File: config.mk
export PLATFORM = ihp-sg13g2
export DESIGN_NAME = cpu_clk_ctrl_flat
export DESIGN_NICKNAME = d
export VERILOG_FILES = /design/src/rtl/cpu_clk_ctrl_if.sv /design/src/rtl/cpu_clk_ctrl.sv /design/src/flat_wrapper.sv
export SDC_FILE = /design/constraint.sdc
export NUM_CORES = 1
export LEC_CHECK = 0
export BUFFER_PORTS_ARGS = -buffer_cell sg13g2_buf_4
export CORE_MARGIN = 20
export CORE_UTILIZATION = 30
export DETAILED_ROUTE_END_ITERATION = 8
export PLACE_DENSITY = 0.53
export SLEW_MARGIN = 20
export SYNTH_ARGS = -nofsm -noshare
export SYNTH_HDL_FRONTEND = slang
export SYNTH_SLANG_ARGS = --single-unit
export TNS_END_PERCENT = 30
File: constraint.sdc
create_clock -name clk -period 2 [get_ports clk]
set_input_delay 0.1 -clock clk [delete_from_list [all_inputs] [get_ports clk]]
set_output_delay 0.1 -clock clk [all_outputs]
set_load 0.02 [all_outputs]
File: src/rtl/cpu_clk_ctrl_if.sv
// cpu_clk_ctrl_if: debug/config requests in (master drives), CPU enable and status out (slave drives)
interface cpu_clk_ctrl_if #(
  parameter int DIV_W  = 32,
  parameter int STEP_W = 8
);
  logic              cfg_wr;
  logic [DIV_W-1:0]  cfg_div;
  logic              run_req;
  logic              halt_req;
  logic              step_req;
  logic [STEP_W-1:0] step_n;
  logic              bkpt_hit;
  logic              cpu_ce;
  logic [1:0]        state;
  logic              busy;
  logic [31:0]       ce_count;
  modport master (
    output cfg_wr, cfg_div, run_req, halt_req, step_req, step_n, bkpt_hit,
    input  cpu_ce, state, busy, ce_count
  );
  modport slave (
    input  cfg_wr, cfg_div, run_req, halt_req, step_req, step_n, bkpt_hit,
    output cpu_ce, state, busy, ce_count
  );
endinterface

File: src/rtl/cpu_clk_ctrl.sv
// cpu_clk_ctrl: prescaled CPU clock-enable with HALT/RUN/STEP/BRK sequencing
//   clk, rst : system clock, synchronous active-high reset
//   bus      : cfg_wr/cfg_div, run/halt/step requests, step_n, bkpt_hit in;
//              cpu_ce, state (HALT=0 RUN=1 STEP=2 BRK=3), busy, ce_count out
module cpu_clk_ctrl #(
  parameter int              DIV_W       = 32,
  parameter logic [DIV_W-1:0] DEFAULT_DIV = 131071,
  parameter int              STEP_W      = 8
) (
  input  logic             clk,
  input  logic             rst,
  cpu_clk_ctrl_if.slave    bus
);
  typedef enum logic [1:0] {HALT = 2'd0, RUN = 2'd1, STEP = 2'd2, BRK = 2'd3} state_t;
  state_t            st, st_n;
  logic [DIV_W-1:0]  cnt, div_reg;
  logic [STEP_W-1:0] step_left, step_left_n;
  logic              tick, ce_n, step_ok;
  // a divisor write restarts the period, so that cycle never ticks
  assign tick    = (cnt == div_reg) && !bus.cfg_wr;
  assign step_ok = bus.step_req && (bus.step_n != '0);
  assign bus.state = st;
  always_comb begin
    st_n        = st;
    step_left_n = step_left;
    ce_n        = 1'b0;
    case (st)
      RUN: begin
        if (bus.halt_req) st_n = HALT;
        else if (bus.bkpt_hit) st_n = BRK;
        else ce_n = tick;
      end
      STEP: begin
        if (bus.halt_req || bus.bkpt_hit) begin
          st_n        = bus.halt_req ? HALT : BRK;
          step_left_n = '0;
        end else if (tick) begin
          ce_n        = 1'b1;
          step_left_n = step_left - STEP_W'(1);
          st_n        = (step_left == STEP_W'(1)) ? HALT : STEP;
        end
      end
      default: begin
        // HALT and BRK both ignore bkpt_hit
        if (bus.halt_req) st_n = HALT;
        else if (bus.run_req) st_n = RUN;
        else if (step_ok) begin
          st_n        = STEP;
          step_left_n = bus.step_n;
        end
      end
    endcase
  end
  always_ff @(posedge clk) begin
    if (rst) begin
      st           <= HALT;
      cnt          <= '0;
      div_reg      <= DEFAULT_DIV;
      step_left    <= '0;
      bus.cpu_ce   <= 1'b0;
      bus.busy     <= 1'b0;
      bus.ce_count <= '0;
    end else begin
      st           <= st_n;
      step_left    <= step_left_n;
      bus.cpu_ce   <= ce_n;
      bus.busy     <= (st_n == RUN) || (st_n == STEP);
      bus.ce_count <= bus.ce_count + {31'b0, bus.cpu_ce};
      cnt          <= (bus.cfg_wr || tick) ? '0 : cnt + DIV_W'(1);
      if (bus.cfg_wr) div_reg <= bus.cfg_div;
    end
  end
endmodule

File: src/flat_wrapper.sv
// flat-port wrapper written by rule: the top's interface ports become plain ports
module cpu_clk_ctrl_flat 
#(
  parameter int              DIV_W       = 32,
  parameter logic [DIV_W-1:0] DEFAULT_DIV = 131071,
  parameter int              STEP_W      = 8
)
  (clk, rst, bus_cfg_wr, bus_cfg_div, bus_run_req, bus_halt_req, bus_step_req, bus_step_n, bus_bkpt_hit, bus_cpu_ce, bus_state, bus_busy, bus_ce_count);
  cpu_clk_ctrl_if #(.DIV_W(DIV_W), .STEP_W(STEP_W)) bus_i ();
  input  logic clk;
  input  logic rst;
  input wire logic [$bits(bus_i.cfg_wr)-1:0] bus_cfg_wr;
  input wire logic [$bits(bus_i.cfg_div)-1:0] bus_cfg_div;
  input wire logic [$bits(bus_i.run_req)-1:0] bus_run_req;
  input wire logic [$bits(bus_i.halt_req)-1:0] bus_halt_req;
  input wire logic [$bits(bus_i.step_req)-1:0] bus_step_req;
  input wire logic [$bits(bus_i.step_n)-1:0] bus_step_n;
  input wire logic [$bits(bus_i.bkpt_hit)-1:0] bus_bkpt_hit;
  output wire logic [$bits(bus_i.cpu_ce)-1:0] bus_cpu_ce;
  output wire logic [$bits(bus_i.state)-1:0] bus_state;
  output wire logic [$bits(bus_i.busy)-1:0] bus_busy;
  output wire logic [$bits(bus_i.ce_count)-1:0] bus_ce_count;
  assign bus_i.cfg_wr = bus_cfg_wr;
  assign bus_i.cfg_div = bus_cfg_div;
  assign bus_i.run_req = bus_run_req;
  assign bus_i.halt_req = bus_halt_req;
  assign bus_i.step_req = bus_step_req;
  assign bus_i.step_n = bus_step_n;
  assign bus_i.bkpt_hit = bus_bkpt_hit;
  assign bus_cpu_ce = bus_i.cpu_ce;
  assign bus_state = bus_i.state;
  assign bus_busy = bus_i.busy;
  assign bus_ce_count = bus_i.ce_count;
  cpu_clk_ctrl #(.DIV_W(DIV_W), .DEFAULT_DIV(DEFAULT_DIV), .STEP_W(STEP_W)) u_core (.clk(clk), .rst(rst), .bus(bus_i));
endmodule
==> flow_summary.json, run 1 <==
{
  "status": "complete, but fails checks",
  "failed_checks": "max-fanout violations",
  "maxCapViolCount": 0,
  "end_kind": "register",
  "ir_drop_mv": 5.942,
  "synth_seq_cells": 108,
  "synth-main-ff-cell": "dfrbpq_1",
  "rsz0062_at_grt": "no",
  "n_fill_cell": 2101,
  "worstMarginPinSlew_ns": 0.4491,
  "tritoncts": "built",
  "cts.root.buffer_cell": "buf_8",
  "slew_viol_final": 0,
  "max_freq_mhz": 605.7,
  "vias": 4277,
  "p_clk_share_pct": 36.0,
  "switching_share_pct": 15.62,
  "relSlewSlack_pct": 82.09,
  "ys_warn_count": 1,
  "diodes": 0,
  "cts_hold_buf": 16,
  "p_switching_uw": 797.2,
  "ctsResizeCount": 0,
  "ys_seq_area_share_pct": 51.31,
  "first_pass_iters": 4,
  "clockBufferDepth": 2,
  "num-nets-final": 874,
  "route.detailed.drc": 0,
  "syn_avg_cell_area_um2": 17.13,
  "avgRoutedWirePerCell_um": 23.14,
  "drv_fanout": 1,
  "skew_ns": 0.006717,
  "required_ns": 2.16,
  "setup-tns-final_ns": 0,
  "ant_nets": 0,
  "cp.arrival_ns": 1.81,
  "initial_core_util_pct": 30.75,
  "power_frac_comb_pct": 5.7,
  "grt_max_degree": 17,
  "clock-sinks": 108,
  "grt_overflow_total": 0,
  "io_pins": 83,
  "criticalPathCategory": "register to register",
  "gp_congestion": 0.5024,
  "cts_setup_buffers": 0,
  "synth.distinct_cells": 31,
  "crit_fanout": 8,
  "htreeDepth": 4,
  "routed_via_density": 5.159,
  "grt_pass1_vias": 4409,
  "layout_min_cycle_time_ns": 1.651,
  "yosys.area.top_type_share_pct": 51.31,
  "hold_path_depth": 3,
  "tap_cells": 0,
  "p_per_area_mw_per_mm2": 384.6,
  "drt-total-wl_um": 19180,
  "hold_path_class": "primary input to register",
  "antenna_found_initial": 0,
  "dpl.hpwl_um": 15200,
  "clkTransAtPathRegs_ns": 0.03,
  "rows": 48,
  "p_total_mw": 5.104,
  "power.leakage_nw": 1336,
  "finalCritPeriodShare_pct": 82.56,
  "ys_top_cells_by_area": "dfrbpq_1, xor2_1, nor2_1",
  "grt_pass1_wl_um": 29540,
  "area.growth.synth_to_final_pct": 28.70,
  "dieWidth_um": 225.4,
  "ff2ff_path_depth": 6,
  "drive_gt1_share_pct": 12.55,
  "p_int_mw": 4.306,
  "drt_iter0_drc": 200,
  "yosysTopAreaCell": "dfrbpq_1",
  "clock_latency_ns": 0.30,
  "die_h_um": 225.4,
  "hold_violations": 0,
  "port-buffer-count": 82,
  "numCtsBuffers": 17,
  "core_mm2": 0.03353,
  "die-area_mm2": 0.05080,
  "grtUsageTotal_pct": 5.125,
  "synth_area_mm2": 0.01031,
  "setup_viol": 0,
  "seq_power_share_pct": 58.4,
  "synthCells": 602,
  "startpoint_type": "register"
}
path summary, 6_finish.rpt:
path	from	to	slack, ns
max	u_core.cnt[21]$_SDFF_PP0_	u_core.step_left[0]$_SDFFE_PP0P_	0.35
min	bus_halt_req	u_core.bus.state[1]$_SDFF_PP0_	0.06
max reg2reg	u_core.cnt[21]$_SDFF_PP0_	u_core.step_left[0]$_SDFFE_PP0P_	0.35
min reg2reg	u_core.div_reg[22]$_SDFFE_PP0P_	u_core.div_reg[22]$_SDFFE_PP0P_	0.31
through the flow:
step                util [%]  setup slack, ns  area (µm²)  instances  hold slack [ns]
global placement       36.50           0.3657       12240        792           0.2779
floorplan                  -           0.4309       11090        709           0.1602
detailed placement     36.50           0.3359       12240        792           0.2743
CTS                    39.58           0.3283       13270        829          0.03598
finish                 39.58           0.3489       13270        829          0.05794
global route           39.58           0.1565       13270        829          0.03540
cell usage after synthesis, drive strengths merged, types with 7 or more instances:
master,count
buf,34
nor4,22
o21ai,16
mux2,19
dfrbpq,108
a221oi,8
xor2,50
nor3,8
inv,24
nand2,46
or2,24
a21oi,20
nor2,87
nand3,21
nand4,18
nand2b,23
nor2b,7
xnor2,39
power groups by stage:
stage / Clock (mW) / Combinational [mW] / Sequential, mW
final: 1.84 / 0.290 / 2.98
after global routing: 1.96 / 0.324 / 2.98
after CTS: 1.89 / 0.292 / 2.98
after detailed placement: 0 / 0.272 / 3.01
after global placement: 0 / 0.273 / 3.01
after floorplan: 0 / 0.170 / 3.00
layer usage:
| metal | wire length (µm) | global-route usage [%] | vias to the layer above |
|---|---|---|---|
| Metal2 | 10040 | 12.36 | 1783 |
| Metal1 | - | - | 2433 |
| Metal5 | 0 | 0 | - |
| Metal4 | 387 | 0 | 0 |
| Metal3 | 8747 | 8.540 | 61 |
area by class of cell:
cell class                      instances  area (µm²)  share of cell area, %
Tie cell                              108       783.8                  5.906
Clock inverter                          4       21.77                 0.1641
Inverter                               24       130.6                 0.9844
Sequential cell                       108        5291                  39.87
Timing Repair Buffer                  133        1711                  12.89
Multi-Input combinational cell        435        4583                  34.54
Clock buffer                           17       749.3                  5.647
cell families after synthesis:
logic type                count (synthesis)  synth area share [%]
muxes                                    19                 3.343
and+or+nand+nor                         277                 23.61
buffers and inverters                    58                 4.170
xor gates and xnor gates                 89                 12.53
other                                     1               0.07039
DFF                                     108                 51.31
AOI/OAI and AO/OA                        50                 4.961
cells in the final DEF, fill, tap and decap left out, types with 3 or more instances in the layout:
cell and count:
and2_1 6, a22oi_1 4, nor2_1 87, mux2_1 19, dlygate4sd3_1 16, buf_2 3
buf_4 82, nand4_1 18, a21oi_1 20, and4_1 6, nand3_1 21, o21ai_1 16
inv_1 28, nor2b_1 7, dfrbpq_1 108, buf_1 32, or2_1 24, nor3_1 8
a221oi_1 8, xor2_1 50, and3_1 5, nor4_1 20, buf_16 16, tiehi 108
xnor2_1 39, nand2_1 46, nand2b_1 23
critical path, cell delays in order, from the launching register on:
cell and delay, ns:
dfrbpq_1 0.22, xor2_1 0.13, nor4_1 0.31, and4_1 0.24
nand3_1 0.17, a21o_1 0.27, a221oi_1 0.17
(Power assumes the default switching activity.)
==> run 2, diff against run 1 <==
- ABC_AREA: not set -> 1
- PLACE_DENSITY: 0.53 -> 0.56
- clock period: 2 -> 1.3 ns (I/O delays scaled with it)
==> run 2 against run 1 <==
The flow finishes with violations (max-fanout violations, negative setup slack). Sequential share of layout area shrank 4.6 points. Power grew 59%. Synthesized cell count grew 4.8%. Critical path type unchanged. Register-to-register slack lost 1.0 ns. First-iteration DRC count shrank 23%. Hold slack lost 0.048 ns. Global-route usage grew 0.89 points. Maximum frequency shrank 16%. Clock-buffer cell count grew 11. Wire length grew 9.1%. Final area grew 13%.
==> flow_summary.json, run 2 <==
{
  "dp.cells": 983,
  "finish.utilization_pct": 48.27,
  "ys_top_cells_by_area": "dfrbpq_1, nor2_1, inv_1",
  "required_ns": 1.49,
  "ff2ff_path_depth": 15,
  "grt_max_degree": 17,
  "ir_drop_mv": 17.92,
  "hold_path_depth": 3,
  "gp_congestion": 0.5050,
  "final_common_cell": "buf_1",
  "synth.distinct_cells": 27,
  "p_total_mw": 8.117,
  "worstMarginPinSlew_ns": 0.2677,
  "rsz0062_at_grt": "yes",
  "route.metal3.wl_um": 8707,
  "yosysTopAreaCell": "dfrbpq_1",
  "initial_core_util_pct": 31.00,
  "finish.instance_area_mm2": 0.01503,
  "r2r_start": "u_core.cnt[1]$_SDFF_PP0_",
  "power.leakage_nw": 1097,
  "power_frac_comb_pct": 6.8,
  "io_pins": 83,
  "rr_endpoint": "u_core.cnt[27]$_SDFF_PP0_",
  "cp.arrival_ns": 2.15,
  "rows": 46,
  "p_int_mw": 6.799,
  "startpoint_type": "register",
  "area.growth.synth_to_final_pct": 55.73,
  "switching_share_pct": 16.22,
  "htreeDepth": 4,
  "max_freq_mhz": 510.5,
  "tritoncts": "built",
  "clockBufferDepth": 2,
  "wl_metal4_um": 504,
  "core_mm2": 0.03113,
  "num-nets-final": 1125,
  "grt_overflow_total": 0,
  "grtUsageTotal_pct": 6.014,
  "ys_seq_area_share_pct": 54.83,
  "hold_violations": 0,
  "yosys.area.top_type_share_pct": 54.83,
  "slew_viol_final": 0,
  "ant_nets": 0,
  "drv_fanout": 1,
  "top_layer_used": "Metal4",
  "die_h_um": 219.4,
  "drt-total-wl_um": 20920,
  "hold_start": "bus_step_n[2]",
  "metal2_length_um": 11700,
  "dieWidth_um": 219.4,
  "p_per_area_mw_per_mm2": 540.1,
  "end_kind": "register",
  "synth_area_mm2": 0.009651,
  "failed_checks": "max-fanout violations, negative setup slack",
  "die-area_mm2": 0.04812,
  "grt_pass1_wl_um": 33260,
  "synth.most_common_cell": "inv_1",
  "crit_fanout": 4,
  "placed_area_mm2": 0.01285,
  "maxCapViolCount": 0,
  "port-buffer-count": 82,
  "synth_seq_cells": 108,
  "routed_via_density": 4.772,
  "layout_min_cycle_time_ns": 1.959,
  "synth-main-ff-cell": "dfrbpq_1",
  "hold-worst-slack_ns": 0.009763,
  "seq_power_share_pct": 56.8,
  "route.detailed.drc": 0,
  "grt_pass1_vias": 5445,
  "numCtsBuffers": 17,
  "cts.root.buffer_cell": "buf_8",
  "clock_latency_ns": 0.31,
  "antenna_found_initial": 0,
  "syn_avg_cell_area_um2": 15.29,
  "criticalPathCategory": "register to register",
  "drt_iter0_drc": 154,
  "skew_ns": 0.008947,
  "final_cell_mix": "buf_1, tiehi, dfrbpq_1",
  "synthCells": 631,
  "holdPathEnd": "u_core.step_left[2]$_SDFFE_PP0P_",
  "clkTransAtPathRegs_ns": 0.03,
  "vias": 5206,
  "drive_gt1_share_pct": 19.25,
  "dpl.hpwl_um": 16100,
  "first_pass_iters": 4,
  "setup_viol": 62,
  "avgRoutedWirePerCell_um": 19.17,
  "ys_top_cells_by_count": "inv_1, dfrbpq_1, nor2_1, nor3_1, a21oi_1",
  "hold_path_class": "primary input to register",
  "critPathLaunch": "u_core.cnt[1]$_SDFF_PP0_",
  "status": "complete, but fails checks",
  "tap_cells": 0,
  "relSlewSlack_pct": 89.32,
  "diodes": 0,
  "reg2reg_slack_ns": -0.66,
  "finalCritPeriodShare_pct": 150.7,
  "instances_no_fill": 1091,
  "p_clk_share_pct": 36.4,
  "p_switching_mw": 1.316,
  "ys_warn_count": 1,
  "clock-sinks": 108,
  "setup_ws_ns": -0.6589
}
## run 2: cell count changes in the layout (fill, tap and decap cells not counted), sizes merged, moves of 22 or more
cell	delta
a21oi	+33
o21ai	+35
inv	+86
dlygate4sd3	+22
nor3	+57
xnor2	-28
xor2	-43
or2	-24
buf	+195
## run 2: logic make-up (layout without fill, tap and decap cells)
logic type                count (synthesis)  in the layout  synth area share [%]
AOI/OAI and AO/OA                       120            120                 11.65
xor gates and xnor gates                 18             18                 2.707
buffers and inverters                   128            481                 7.577
DFF                                     108            108                 54.83
other                                     1            108               0.07521
and+or+nand+nor                         256            256                 23.16
## run 2: critical path: stages (launching register included)
cell and delay [ns]:
dfrbpq_2 0.19, nand2_2 0.07, nor3_2 0.10, nand4_1 0.16
nor3_2 0.11, nand4_1 0.10, buf_2 0.11, nor3_2 0.09
nand4_1 0.15, nor3_2 0.12, nand4_1 0.21, buf_1 0.14
buf_8 0.09, nor2_2 0.08, buf_1 0.10, nor3_2 0.03
## run 2: per-layer routing
layer   up-vias  track usage, %
Metal3       53           9.313
Metal1     2958               -
Metal2     2195           15.43
Metal5        -               0
Metal4        0               0
## run 2: final cells by class
class / instances / area, µm²
tie cells: 108 / 783.8
repair buffers: 339 / 3607
clock inverters: 4 / 21.77
fillers: 1869 / 16100
clock buffers: 28 / 829.2
flip-flops and latches: 108 / 5303
inverters: 110 / 627.8
multi-input cells: 394 / 3856
## run 2: worst max-delay path by stage
| stage | end | slack [ns] | cells after the start |
|---|---|---|---|
| detailed placement | u_core.bus.ce_count[31]$_SDFF_PP0_ | -0.59 | 13 |
| global placement | u_core.bus.ce_count[31]$_SDFF_PP0_ | -0.54 | 13 |
| global route | u_core.cnt[27]$_SDFF_PP0_ | -0.87 | 15 |
| floorplan | u_core.cnt[31]$_SDFF_PP0_ | -0.72 | 13 |
| finish | u_core.cnt[27]$_SDFF_PP0_ | -0.66 | 15 |
| CTS | u_core.bus.ce_count[31]$_SDFF_PP0_ | -0.58 | 13 |
## run 2: timing repair
item,CTS,global route
setup buffers,47,17
resized for setup,43,46
endpoints found under the setup margin,62,63
hold endpoints to repair,35,0
hold buffers,38,0
pin swaps,11,17
gates cloned,0,0
## run 2: power groups by stage
| stage | registers (mW) | logic [mW] | clock network [mW] |
|---|---|---|---|
| 2_1_floorplan | 4.64 | 0.237 | 0 |
| 3_5_place_dp | 4.65 | 0.444 | 0 |
| 5_1_grt | 4.62 | 0.617 | 3.15 |
| 4_1_cts | 4.61 | 0.546 | 3.01 |
| 6_report | 4.61 | 0.553 | 2.95 |
| 3_3_place_gp | 4.65 | 0.443 | 0 |
## run 2: metrics by stage
stage | setup TNS, ns | worst slack, ns
final | -19.80 | -0.6589
after CTS | -20.69 | -0.5830
after global placement | -24.02 | -0.5351
after global routing | -29.80 | -0.8675
after detailed placement | -24.84 | -0.5855
after floorplan | -16.13 | -0.7172
